==> config.mk <==
export PLATFORM = asap7
export DESIGN_NAME = debug_serial_tx
export DESIGN_NICKNAME = d
export VERILOG_FILES = /design/src/rtl/debug_serial_tx.sv
export SDC_FILE = /design/constraint.sdc
export NUM_CORES = 1
export LEC_CHECK = 0
export ABC_AREA = 0
export BUFFER_PORTS_ARGS = -buffer_cell BUFx4_ASAP7_75t_R
export CAP_MARGIN = 10
export CORE_UTILIZATION = 32
export CORNER = TC
export CTS_BUF_LIST = BUFx2_ASAP7_75t_R
export DETAILED_ROUTE_END_ITERATION = 8
export PLACE_DENSITY = 0.5
export SLEW_MARGIN = 20
export SYNTH_ARGS = -nofsm -noshare
export SYNTH_HDL_FRONTEND = slang
export SYNTH_SLANG_ARGS = --single-unit
export TNS_END_PERCENT = 20
==> constraint.sdc <==
# times in ps, capacitances in fF
create_clock -name clk -period 280 [get_ports clk]
set_input_delay 56 -clock clk [delete_from_list [all_inputs] [get_ports clk]]
set_output_delay 56 -clock clk [all_outputs]
set_load 1 [all_outputs]
==> src/rtl/debug_serial_tx.sv <==
// debug_serial_tx: snapshots seven cpu debug bytes and sends them as one
// UART 8N1 frame: SYNC_BYTE, port1..port7, and an optional checksum byte.
// Optional feature macro: DEBUG_TX_CHECKSUM_EN appends the XOR of port1..port7
// (taken from the snapshot) as a ninth byte.
//
// state   | meaning
// --------+----------------------------------------------------------
// IDLE    | line idle high, snap_ready=1, waiting for snap_valid
// START   | driving start bit (low) for the current byte
// DATA    | shifting current byte out LSB first
// STOP    | driving stop bit (high); then next byte or back to IDLE

module debug_serial_tx #(
  parameter int          CLKS_PER_BIT = 868,
  parameter logic [7:0]  SYNC_BYTE    = 8'hA5
) (
  input  logic        clk,
  input  logic        resetn,
  input  logic        snap_valid,
  output logic        snap_ready,
  input  logic [7:0]  port1,
  input  logic [7:0]  port2,
  input  logic [7:0]  port3,
  input  logic [7:0]  port4,
  input  logic [7:0]  port5,
  input  logic [7:0]  port6,
  input  logic [7:0]  port7,
  output logic        tx,
  output logic        busy,
  output logic [15:0] frames_sent
);

  localparam int            CW       = (CLKS_PER_BIT > 1) ? $clog2(CLKS_PER_BIT) : 1;
  localparam logic [CW-1:0] BAUD_MAX = CW'(CLKS_PER_BIT - 1);

  localparam logic [1:0] S_IDLE  = 2'd0;
  localparam logic [1:0] S_START = 2'd1;
  localparam logic [1:0] S_DATA  = 2'd2;
  localparam logic [1:0] S_STOP  = 2'd3;

`ifdef DEBUG_TX_CHECKSUM_EN
  localparam logic [3:0] LAST_IDX = 4'd8;
`else
  localparam logic [3:0] LAST_IDX = 4'd7;
`endif

  logic [1:0]    state_q, state_d;
  logic [CW-1:0] baud_q, baud_d;
  logic [2:0]    bit_idx_q, bit_idx_d;
  logic [3:0]    byte_idx_q, byte_idx_d;
  logic [6:0]    shift_q, shift_d;
  logic          tx_q, tx_d;
  logic [15:0]   frames_q, frames_d;
  logic [55:0]   snap_q, snap_d;
  logic [7:0]    cur_byte;
  logic          baud_end;

`ifdef DEBUG_TX_CHECKSUM_EN
  logic [7:0] csum;

  // Checksum over the captured bytes only, so live port changes cannot leak in.
  always_comb begin
    csum = snap_q[7:0] ^ snap_q[15:8] ^ snap_q[23:16] ^ snap_q[31:24]
         ^ snap_q[39:32] ^ snap_q[47:40] ^ snap_q[55:48];
  end
`endif

  assign baud_end    = (baud_q == BAUD_MAX);
  assign snap_ready  = (state_q == S_IDLE);
  assign busy        = (state_q != S_IDLE);
  assign tx          = tx_q;
  assign frames_sent = frames_q;

  // Select the byte currently being framed.
  always_comb begin
    cur_byte = 8'h00;
    case (byte_idx_q)
      4'd0:    cur_byte = SYNC_BYTE;
      4'd1:    cur_byte = snap_q[7:0];
      4'd2:    cur_byte = snap_q[15:8];
      4'd3:    cur_byte = snap_q[23:16];
      4'd4:    cur_byte = snap_q[31:24];
      4'd5:    cur_byte = snap_q[39:32];
      4'd6:    cur_byte = snap_q[47:40];
      4'd7:    cur_byte = snap_q[55:48];
`ifdef DEBUG_TX_CHECKSUM_EN
      4'd8:    cur_byte = csum;
`endif
      default: cur_byte = 8'h00;
    endcase
  end

  // Next-state logic for the framing FSM, baud timer and bit shifter.
  always_comb begin
    state_d    = state_q;
    baud_d     = baud_q;
    bit_idx_d  = bit_idx_q;
    byte_idx_d = byte_idx_q;
    shift_d    = shift_q;
    tx_d       = tx_q;
    frames_d   = frames_q;
    snap_d     = snap_q;
    case (state_q)
      S_IDLE: begin
        tx_d = 1'b1;
        if (snap_valid) begin
          snap_d     = {port7, port6, port5, port4, port3, port2, port1};
          state_d    = S_START;
          byte_idx_d = 4'd0;
          baud_d     = '0;
          tx_d       = 1'b0;
        end
      end
      S_START: begin
        if (baud_end) begin
          baud_d    = '0;
          bit_idx_d = 3'd0;
          tx_d      = cur_byte[0];
          shift_d   = cur_byte[7:1];
          state_d   = S_DATA;
        end else begin
          baud_d = baud_q + CW'(1);
        end
      end
      S_DATA: begin
        if (baud_end) begin
          baud_d = '0;
          if (bit_idx_q == 3'd7) begin
            tx_d    = 1'b1;
            state_d = S_STOP;
          end else begin
            bit_idx_d = bit_idx_q + 3'd1;
            tx_d      = shift_q[0];
            shift_d   = {1'b0, shift_q[6:1]};
          end
        end else begin
          baud_d = baud_q + CW'(1);
        end
      end
      S_STOP: begin
        if (baud_end) begin
          baud_d = '0;
          if (byte_idx_q == LAST_IDX) begin
            state_d  = S_IDLE;
            frames_d = frames_q + 16'd1;
          end else begin
            byte_idx_d = byte_idx_q + 4'd1;
            tx_d       = 1'b0;
            state_d    = S_START;
          end
        end else begin
          baud_d = baud_q + CW'(1);
        end
      end
      default: begin
        state_d = S_IDLE;
        tx_d    = 1'b1;
      end
    endcase
  end

  // State registers; reset forces the line high and drops any partial frame.
  always_ff @(posedge clk or negedge resetn) begin
    if (!resetn) begin
      state_q    <= S_IDLE;
      baud_q     <= '0;
      bit_idx_q  <= 3'd0;
      byte_idx_q <= 4'd0;
      shift_q    <= 7'd0;
      tx_q       <= 1'b1;
      frames_q   <= 16'd0;
      snap_q     <= 56'd0;
    end else begin
      state_q    <= state_d;
      baud_q     <= baud_d;
      bit_idx_q  <= bit_idx_d;
      byte_idx_q <= byte_idx_d;
      shift_q    <= shift_d;
      tx_q       <= tx_d;
      frames_q   <= frames_d;
      snap_q     <= snap_d;
    end
  end

endmodule

* Word level (Yosys, flattened, before mapping)
Index checks and enable logic that the tools add are counted.
** Word-level totals
- Register bits :: 99
- Latch bits :: 0
- Bits in writable memories :: 0
- Memory bits (read-only) :: 0
- Memories :: 0
** Cells by class
- Add/subtract/negate cells :: 4
- Multipliers :: 0
- Div/mod/pow operators :: 0
- Magnitude comparators :: 0
- Equality and inequality tests :: 19
- Shifts and indexed selects :: 0
- Mux-type cells :: 30
- Bitwise logic cells :: 0
- Reduce and logical (&&, ||, !) cells :: 12
** Operator list (number)
- $pmux 8 s8 :: 1
- $mux 7 :: 3
- $mux 10 :: 2
- $pmux 10 s2 :: 1
- $add 16x1->16 const B :: 1
- $eq 4x3->1 const B :: 4
- $ne 2x2->1 const B :: 7
- $pmux 7 s2 :: 1
- $mux 4 :: 3
- $reduce_and 4->1 :: 3
- $add 10x1->10 const B :: 1
- $eq 10x10->1 const B :: 1
- $mux 2 :: 5
- $mux 3 :: 3
- $eq 4x2->1 const B :: 2
- $pmux 2 s4 :: 1
- $pmux 4 s2 :: 1
- $mux 1 :: 7
- $pmux 3 s2 :: 1
- $reduce_bool 2->1 :: 3
- $reduce_and 5->1 :: 1
- $add 4x1->4 const B :: 1
- $eq 2x2->1 const B :: 2
- $eq 4x1->1 const B :: 1
- other kinds (9) :: 9

* Longest topological paths before layout
Gate-level depths: netlist (run 1).
- Depth in word-level cells :: 4
- Depth in mapped cells :: 6
- Depth with buffers taken out :: 5

* Least setup slack after synthesis (run 1)
No wires, ideal clock.
- Kind :: register to register
- Start point :: reg frames_q[2] (netlist: frames_sent[2])
- End point :: reg frames_q[11] (netlist: frames_sent[11])
- Setup time :: 27.7 ps
- Data arrival time :: 273.1 ps
- Data required time :: 252.3 ps
- Slack :: -20.7 ps
- Cell stages (with the launch flop) :: 6
- Path buffers :: 0
- Cells stage by stage :: DFFASRHQNx1 -> OR4x1 -> OR3x1 -> OR4x2 -> OR5x1 -> AOI22x1
** On the way
- Longest elaborated chain between the ends :: 1
** Ends and longest elaborated chain
- start, declared :: line 53 : logic [15:0] frames_q, frames_d;
- start signal, assigned :: line 180 : frames_q <= frames_d;
- $add 16x1->16 :: line 145 : frames_d = frames_q + 16'd1;
Every way passes these cells.
A chain may end at the register's enable or synchronous reset.

* Final worst setup path (run 1)
- Start point :: reg frames_q[5] (netlist: frames_sent[5])
- End point :: reg frames_q[11] (netlist: frames_sent[11])
Same word-level chain as after synthesis.

==> results of run 1 <==
-- timing repair --
action                     in CTS  in global routing
hold buffers                   54                  1
hold endpoints to repair       94                  1
setup endpoints to repair      21                 45
cloned                          1                  0
pin swaps                       6                 20
resized for setup              17                 14
setup buffers                  10                  5
-- final cells by class --
cell class | instances | area, µm²
fill | 1186 | 129
sequential | 99 | 37.5
multi-input combinational | 328 | 34.6
timing repair buffer | 203 | 19.1
tie | 99 | 4.33
tap | 112 | 3.27
inverter | 39 | 1.81
clock inverter | 7 | 0.933
clock buffer | 9 | 0.656
-- registers in the layout, summed over array words and instances (netlist names) --
register,count
baud_q,10
state_q,2
byte_idx_q,4
snap_q,56
tx,1
shift_q,7
bit_idx_q,3
frames_sent,16
-- how the worst min path moves through the flow --
stage,startpoint,end,depth (start not counted)
after floorplan,resetn,tx,0
after global placement,shift_q[6],shift_q[6],1
after detailed placement,shift_q[5],shift_q[5],1
after CTS,resetn,frames_sent[8],2
after global routing,port3[2],snap_q[18],3
final,port2[5],snap_q[13],3
-- power by group --
part	total, mW	switching, mW	internal, mW	leakage [nW]
combinational	0.536	0.253	0.283	64.9
clock	0.211	0.162	0.0497	1.52
sequential	0.624	0.103	0.521	15.8
total	1.37	0.517	0.854	82.2
-- routing by layer --
layer / track usage / up-vias
M1: - / 2198
M2: 0.163 / 3213
M3: 0.150 / 227
M4: 0.0210 / 45
M5: 0.0154 / 0
M6: 0 / 0
M7: 0 / -
-- critical path, delay by kind of cell, from the launching register on --
kind | cells | cell delay, ps
AOI/OAI and AO/OA | 1 | 16
DFF | 1 | 72
and+or+nand+nor | 4 | 186
-- per-stage QoR --
stage	setup TNS [ps]	cell area, µm²	total power, mW
after global routing	-153	102	1.43
after CTS	-29.0	101	1.37
after detailed placement	-39.7	93.9	1.11
after global placement	-22.5	93.9	1.11
after floorplan	-97.0	79.4	0.995
final	-21.0	102	1.37
-- logic make-up (layout without fill, tap and decap cells) --
kind of cell	after synthesis	after routing	synth area share
AOI/OAI and AO/OA	137	137	0.200
xor gates and xnor gates	15	15	0.0330
buffers and inverters	63	258	0.0484
DFF	99	99	0.500
other	1	99	0.000583
and+or+nand+nor	175	176	0.218
-- cells in the final DEF (no fill, tap or decap), types with 26 or more instances in the layout --
cell and n:
OR4x1 26, BUFx2 64, BUFx3 58, INVx1 33, AO21x1 75, NOR2x1 58, BUFx4 73, OR3x1 31
TIEHIx1 99, DFFASRHQNx1 99
==> impl_metrics.csv, run 1 <==
group,metric,value,unit
run_status,status,"complete, but fails checks",
run_status,violations,"negative setup slack",
finish,drive_gt1_frac,0.374,
synthesis,ys_dominant_reg_cell,"DFFASRHQNx1",
routing,top_layer,"M5",
global_route,grt_max_degree,56,
synthesis,seq_area_frac_synth,0.500,
worst_setup_path,worstReg2RegStart,"frames_sent[5]",
sta,finalCritPeriodShare,1.03,
global_route,grt_pass1_vias,5565,
die,die_h,17.3,µm
routing,postRouteAntennaNets,0,
power_and_ir_drop,powerDensity,13400,nW/µm²
synthesis,synth_cell_types,39,
die,initial_core_util,0.325,
sta,max_slew_margin,0.609,
synthesis,ys_warn_count,1,
die,num_io_pins,78,
routing,dr_wl_m3,891,µm
place,gp_congestion,0.548,
routing,post-route-drc-count,0,
cts,cts_buffers,9,
sta,period_minus_slack,288,ps
worst_setup_path,cp-end-kind,"flip-flop",
place,place_ws,-8.06,ps
synthesis,synth_common_cells,"99 x DFFASRHQNx1, 75 x AO21x1, 59 x NOR2x1, 38 x INVx1, 33 x OR3x1",
worst_setup_path,timing.rr.end,"frames_sent[11]",
cts,root_buffer,"BUFx2",
power_and_ir_drop,max-vdd-ir-drop,0.00429,V
synthesis,synth_top_area_frac,0.500,
sta,clock-skew-final,9.61,ps
worst_setup_path,ff2ff_path_depth,5,
global_route,overflow,0,
sta,hold_viol_final,0,
cts,cts_max_level,3,
cts,cts_tree,"built",
die,die-area,300,µm²
routing,initialDrtViolationCount,131,
hold_path,hold_class,"in2reg",
routing,post_drt_wl_per_cell,1.95,µm
sta,tightest_slew,125,ps
global_route,grt_use_total,0.0717,
sta,finalSetupViolations,7,
routing,drt-pass1-iter-count,3,
place,dp.final_hpwl,1290,µm
worst_setup_path,cp-endpoint,"frames_sent[11]",
finish,syn_to_final_growth,36.1,%
worst_setup_path,crit_slowest_cell,"DFFASRHQNx1",
worst_setup_path,cp-startpoint,"frames_sent[5]",
finish,n_antenna_cell,0,
flow_run,maxCapViolCount,0,
worst_setup_path,path_cells,"OR4x1 -> OR3x1 -> OR4x2 -> OR5x1 -> AOI22x1",
global_route,grt_pass1_wl,2780,µm
synthesis,synth_top_area_cell,"DFFASRHQNx1",
sta,rsz0062_at_grt,"yes",
routing,vias,5683,
die,rows,56,
power_and_ir_drop,p_leak,82.2,nW
cts,cts_sinks,99,
cts,clockBufferDepth,2,
synthesis,yosysMostFrequentCell,"DFFASRHQNx1",
routing,m2_length,711,µm
synthesis,avgSynthCellArea,0.153,µm²
synthesis,netlist_area,75.1,µm²
die,core,231,µm²
synthesis,ys_top_cells_by_area,"DFFASRHQNx1 50%, AO21x1 8.7%, NOR2x1 6.9%",
worst_setup_path,cp_max_fo,7,
worst_setup_path,worstSetupPathType,"reg2reg",
worst_setup_path,r2r_slack,-8,ps
worst_setup_path,arrival,349,ps
sta,setup_slack,-8.49,ps
synthesis,synth_seq_cells,99,
sta,fmax,3470,MHz
cts,clk_pin_slew,56,ps
worst_setup_path,max_stage_delay,72,ps
synthesis,syn-instance-count,490,
die,die_w,17.3,µm
cts,clock_latency,76,ps
worst_setup_path,cp-start-kind,"flip-flop",
routing,wl_m4,103,µm
finish,fin_cells,896,
sta,whs,12.6,ps
synthesis,synth-async-reset-ratio,1.00,
routing,via_per_inst,6.34,
worst_setup_path,crit_required,340,ps
finish,final_util,0.442,
sta,slew_violations,0,
routing,finalWirelength,1750,µm
place,numPortBuffers,77,
place,dp_cells,809,
finish,layout.nets,838,
Note: power is estimated with default switching activity, not from simulation.
==> inputs of run 2 (changes only) <==
Settings changed: BUFFER_PORTS_ARGS -buffer_cell BUFx4_ASAP7_75t_R to default, DONT_BUFFER_PORTS from default to 1, GPL_TIMING_DRIVEN from default to 0, PLACE_DENSITY 0.5 to 0.47.
==> run 2 against run 1 <==
Against the previous run:
- the flow still finishes with violations (negative setup slack)
- utilization decreased by 1.6 points
- hold slack got worse by 5.9 ps
- combinational power increased by 6.0%
- sequential power about the same
- sequential cell count unchanged
- first-iteration DRC count decreased by 16%
- cell area decreased by 3.6%
- maximum frequency decreased by 4.4%
- clock power about the same
- critical path depth increased by 1
- via count increased by 2.0%
- critical path type unchanged
- largest cell class unchanged
==> impl_metrics.csv, run 2 (synthesis gave the netlist of run 1 again) <==
group,metric,value,unit
hold_path,hold_class,"in2reg",
finish,n_antenna_cell,0,
die,die_h,17.3,µm
sta,fmax,3310,MHz
sta,tightest_slew,117,ps
finish,multi_input_area,34.4,µm²
routing,drt-pass1-iter-count,3,
die,num_io_pins,78,
cts,cts_max_level,3,
routing,postRouteAntennaNets,0,
worst_setup_path,arrival,357,ps
cts,root_buffer,"BUFx2",
die,die-area,300,µm²
finish,regArea,37.5,µm²
power_and_ir_drop,p_leak,74.3,nW
cts,cts_tree,"built",
hold_path,whs_path_depth,3,
cts,cts_buffers,9,
worst_setup_path,crit_required,335,ps
finish,drive_gt1_frac,0.360,
sta,max_slew_margin,0.635,
sta,setup_slack,-21.8,ps
global_route,grt_pass1_wl,2900,µm
worst_setup_path,timing.rr.end,"frames_sent[11]",
cts,cts_sinks,99,
routing,via_per_inst,6.60,
routing,top_layer,"M5",
finish,fin_cells,878,
place,gp_congestion,0.538,
worst_setup_path,cp-start-kind,"flip-flop",
worst_setup_path,r2r_slack,-22,ps
place,dp.final_hpwl,1300,µm
routing,vias,5799,
finish,syn_to_final_growth,31.3,%
finish,final_common_cell,"BUFx2",
finish,design_area,98.5,µm²
place,numPortBuffers,0,
place,place_ws,-40.5,ps
die,core,231,µm²
global_route,grt_use_total,0.0757,
hold_path,hold_end,"snap_q[3]",
sta,final.setup.tns,-154,ps
finish,largest_reg_flops,56,
place,dp_cells,700,
worst_setup_path,cp-end-kind,"flip-flop",
routing,post-route-drc-count,0,
sta,slew_violations,0,
run_status,status,"complete, but fails checks",
sta,finalSetupViolations,23,
finish,layout.nets,820,
run_status,violations,"negative setup slack",
cts,clk_pin_slew,57,ps
worst_setup_path,cp_max_fo,5,
sta,rsz0062_at_grt,"yes",
routing,initialDrtViolationCount,110,
global_route,grt_pass1_vias,5566,
routing,m2_length,749,µm
sta,finalCritPeriodShare,1.08,
die,rows,56,
die,die_w,17.3,µm
hold_path,min-delay-start,"port1[3]",
sta,clock-skew-final,10.3,ps
global_route,overflow,0,
finish,final_cell_mix,"137 x BUFx2, 99 x DFFASRHQNx1, 99 x TIEHIx1",
finish,fill_cells,1194,
routing,post_drt_wl_per_cell,2.13,µm
routing,dr_wl_m3,955,µm
routing,wl_m4,114,µm
die,initial_core_util,0.325,
flow_run,maxCapViolCount,0,
finish,regMostFlops,"snap_q",
power_and_ir_drop,powerDensity,14300,nW/µm²
routing,finalWirelength,1870,µm
power_and_ir_drop,max-vdd-ir-drop,0.00439,V
worst_setup_path,worstReg2RegStart,"baud_q[7]",
sta,hold_viol_final,0,
worst_setup_path,ff2ff_path_depth,6,
global_route,grt_max_degree,100,
power_and_ir_drop,fin_total_pwr,1.41,mW
sta,period_minus_slack,302,ps
place,place_area,82.6,µm²
cts,clock_latency,76,ps
cts,clockBufferDepth,2,
worst_setup_path,worstSetupPathType,"reg2reg",
-- run 2: area by class of cell --
type,instances,share of cell area
Multi-Input combinational cell,327,0.349
Tap cell,112,0.0331
Clock inverter,7,0.00947
Tie cell,99,0.0439
Buffer,22,0.0226
Inverter,39,0.0188
Timing Repair Buffer,164,0.136
Clock buffer,9,0.00666
Sequential cell,99,0.381
-- run 2: worst max path at each step --
stage / startpoint / endpoint / slack [ps]
6_report: baud_q[7] / frames_sent[11] / -22
5_1_grt: baud_q[4] / baud_q[9] / -25
4_1_cts: baud_q[0] / frames_sent[11] / -25
3_5_place_dp: byte_idx_q[2] / frames_sent[11] / -40
3_3_place_gp: byte_idx_q[2] / frames_sent[11] / -40
2_1_floorplan: byte_idx_q[2] / frames_sent[11] / -18
-- run 2: worst max-delay path, stage by stage (launching register included) --
cell         delay, ps
DFFASRHQNx1         72
INVx1               15
OR4x1               38
OR5x2               66
BUFx6f              25
OR5x1               49
AOI22x1             16
-- run 2: per-stage QoR --
step / hold WS [ps] / util
after floorplan: 29.3 / -
after global placement: 37.4 / 0.358
after detailed placement: 37.7 / 0.358
after CTS: 1.91 / 0.417
after global routing: -0.121 / 0.426
final: 6.74 / 0.426
-- run 2: per-layer routing --
metal,GRT usage,vias up
M7,0,-
M2,0.176,3323
M1,-,2159
M5,0.0170,0
M3,0.157,262
M6,0,0
M4,0.0192,55
-- run 2: where the power goes --
group / leakage, nW / switching (mW) / total [mW] / internal [mW]
Clock: 1.52 / 0.163 / 0.213 / 0.0497
Sequential: 15.8 / 0.106 / 0.627 / 0.521
Combinational: 57.0 / 0.267 / 0.568 / 0.301
Total: 74.3 / 0.536 / 1.41 / 0.871
-- run 2: what timing repair did --
action	4_1_cts	5_1_grt
setup endpoints to repair	55	60
setup buffers	32	8
hold buffers	112	10
pin swaps	16	23
hold endpoints to repair	158	42
gates cloned	1	0
==> inputs of run 3 (changes only) <==
Settings changed: PLACE_DENSITY 0.47 to 0.45, TNS_END_PERCENT 20 to 10.
Clock period 280 ps to 300 ps, I/O delays scaled along.
==> run 3 against run 2 <==
Against the previous run:
- the run still ends with negative setup slack unresolved
- sequential power decreased by 5.9%
- first-iteration DRC count grew 47%
- wire length decreased by 1.4%
- critical path depth is the same
- via count decreased by 1.2%
- sequential share of layout area rose by 0.38 points
- critical path type unchanged
- largest cell class unchanged
- largest power group unchanged
==> impl_metrics.csv, run 3 (synthesis gave the netlist of run 1 again) <==
group,metric,value,unit
run_status,status,"complete, but fails checks",
run_status,violations,"negative setup slack",
routing,dr_wl_m3,944,µm
sta,clock-skew-final,9.99,ps
sta,rsz0062_at_grt,"yes",
routing,via_per_inst,6.51,
hold_path,hold_class,"in2reg",
die,num_io_pins,78,
cts,cts_tree,"built",
routing,vias,5729,
sta,fmax,3300,MHz
global_route,grt_max_degree,100,
worst_setup_path,arrival,362,ps
die,core,231,µm²
global_route,overflow,0,
die,die_h,17.3,µm
worst_setup_path,path_cells,"INVx1 -> OR3x2 -> OR5x2 -> BUFx3 -> OR3x1 -> XNOR2x2",
sta,final.setup.tns,-6.88,ps
sta,hold_viol_final,0,
finish,drive_gt1_frac,0.350,
routing,postRouteAntennaNets,0,
sta,max_slew_margin,0.394,
routing,post-route-drc-count,0,
finish,layout.nets,822,
flow_run,maxCapViolCount,0,
worst_setup_path,cp-end-kind,"flip-flop",
worst_setup_path,path_buf_inv,2,
sta,finalSetupViolations,5,
worst_setup_path,max_stage_delay,80,ps
global_route,grt_pass1_wl,2850,µm
routing,post_drt_wl_per_cell,2.09,µm
place,numPortBuffers,0,
die,die-area,300,µm²
cts,cts_buffers,9,
global_route,grt_pass1_vias,5329,
power_and_ir_drop,max-vdd-ir-drop,0.00376,V
routing,finalWirelength,1840,µm
finish,n_antenna_cell,0,
die,rows,56,
cts,clockBufferDepth,2,
routing,m2_length,723,µm
worst_setup_path,cp_max_fo,4,
sta,tightest_slew,194,ps
power_and_ir_drop,p_leak,69.9,nW
cts,cts_sinks,99,
worst_setup_path,worstSetupPathType,"reg2reg",
sta,period_minus_slack,303,ps
finish,regMostFlops,"snap_q",
finish,final_cell_mix,"167 x BUFx2, 99 x DFFASRHQNx1, 99 x TIEHIx1",
finish,largest_reg_flops,56,
finish,final_common_cell,"BUFx2",
finish,syn_to_final_growth,30.0,%
cts,clk_pin_slew,62,ps
worst_setup_path,r2r_slack,-3,ps
place,dp.final_hpwl,1300,µm
sta,slew_violations,0,
cts,root_buffer,"BUFx2",
worst_setup_path,crit_required,359,ps
power_and_ir_drop,powerDensity,13700,nW/µm²
worst_setup_path,crit_slowest_cell,"DFFASRHQNx1",
global_route,grt_use_total,0.0751,
place,place_area,82.6,µm²
die,die_w,17.3,µm
sta,setup_slack,-2.74,ps
routing,initialDrtViolationCount,162,
routing,drt-pass1-iter-count,3,
cts,clock_latency,77,ps
cts,cts_max_level,3,
worst_setup_path,cp-start-kind,"flip-flop",
finish,design_area,97.6,µm²
place,gp_congestion,0.534,
sta,finalCritPeriodShare,1.01,
routing,wl_m4,127,µm
finish,fill_cells,1172,
die,initial_core_util,0.325,
worst_setup_path,cpLargestDelayFamily,"simple AND/OR/NAND/NOR gates",
-- run 3: cell types whose count changed in the layout (fill, tap and decap cells not counted), moves of 3 or more --
cell,before,now
OR3x1,30,33
BUFx3,42,23
INVx1,33,37
INVx2,5,1
BUFx6f,12,6
BUFx2,137,167
OR3x2,4,1
-- run 3: final cells by class --
type                            count  area [µm²]  area share
Timing Repair Buffer              164        12.4       0.127
Tie cell                           99        4.33      0.0444
Clock inverter                      7        1.50      0.0154
Tap cell                          112        3.27      0.0335
Multi-Input combinational cell    327        33.9       0.348
Sequential cell                    99        37.5       0.385
Inverter                           39        1.76      0.0181
Buffer                             24        2.14      0.0220
Clock buffer                        9       0.656     0.00672
-- run 3: path summary, 6_finish.rpt --
path / end / cells past startpoint / startpoint
worst min register to register: shift_q[5] / 1 / shift_q[5]
worst min-delay path: snap_q[12] / 3 / port2[4]
max in group asynchronous: tx / 3 / resetn
worst max register to register: frames_sent[4] / 6 / baud_q[2]
min in group asynchronous: frames_sent[15] / 3 / resetn
worst max-delay path: frames_sent[4] / 6 / baud_q[2]
-- run 3: what timing repair did --
item,CTS,global route
endpoints found under the setup margin,36,34
hold buffers,112,30
pin swaps,9,3
hold endpoints to repair,156,38
setup buffers,20,2
-- run 3: power breakdown --
part	switching, mW	internal (mW)
clock network	0.165	0.0534
logic	0.246	0.284
registers	0.103	0.486
total	0.514	0.824
-- run 3: metal layers --
metal | up-vias | GRT usage | share of wire
M2 | 3248 | 0.173 | 0.39
M7 | - | 0 | 0
M4 | 52 | 0.0226 | 0.069
M5 | 0 | 0.0160 | 0.024
M6 | 0 | 0 | 0
M3 | 264 | 0.155 | 0.51
M1 | 2165 | - | -
-- run 3: worst min-delay path, delay by kind of cell --
family	cells	cell delay (ps)
AOI/OAI and AO/OA	1	20
buffers and inverters	2	32
-- run 3: stage by stage --
| stage | utilization | setup slack (ps) | std cells | hold WS (ps) | total power, mW |
|---|---|---|---|---|---|
| floorplan | - | 0.405 | 588 | 33.3 | 0.929 |
| global placement | 0.358 | -18.1 | 700 | 40.8 | 0.989 |
| detailed placement | 0.358 | -19.5 | 700 | 41.5 | 0.993 |
| CTS | 0.411 | -8.00 | 848 | 2.71 | 1.33 |
| global route | 0.422 | -11.1 | 880 | 0.0759 | 1.40 |
| finish | 0.422 | -2.74 | 880 | 7.18 | 1.34 |
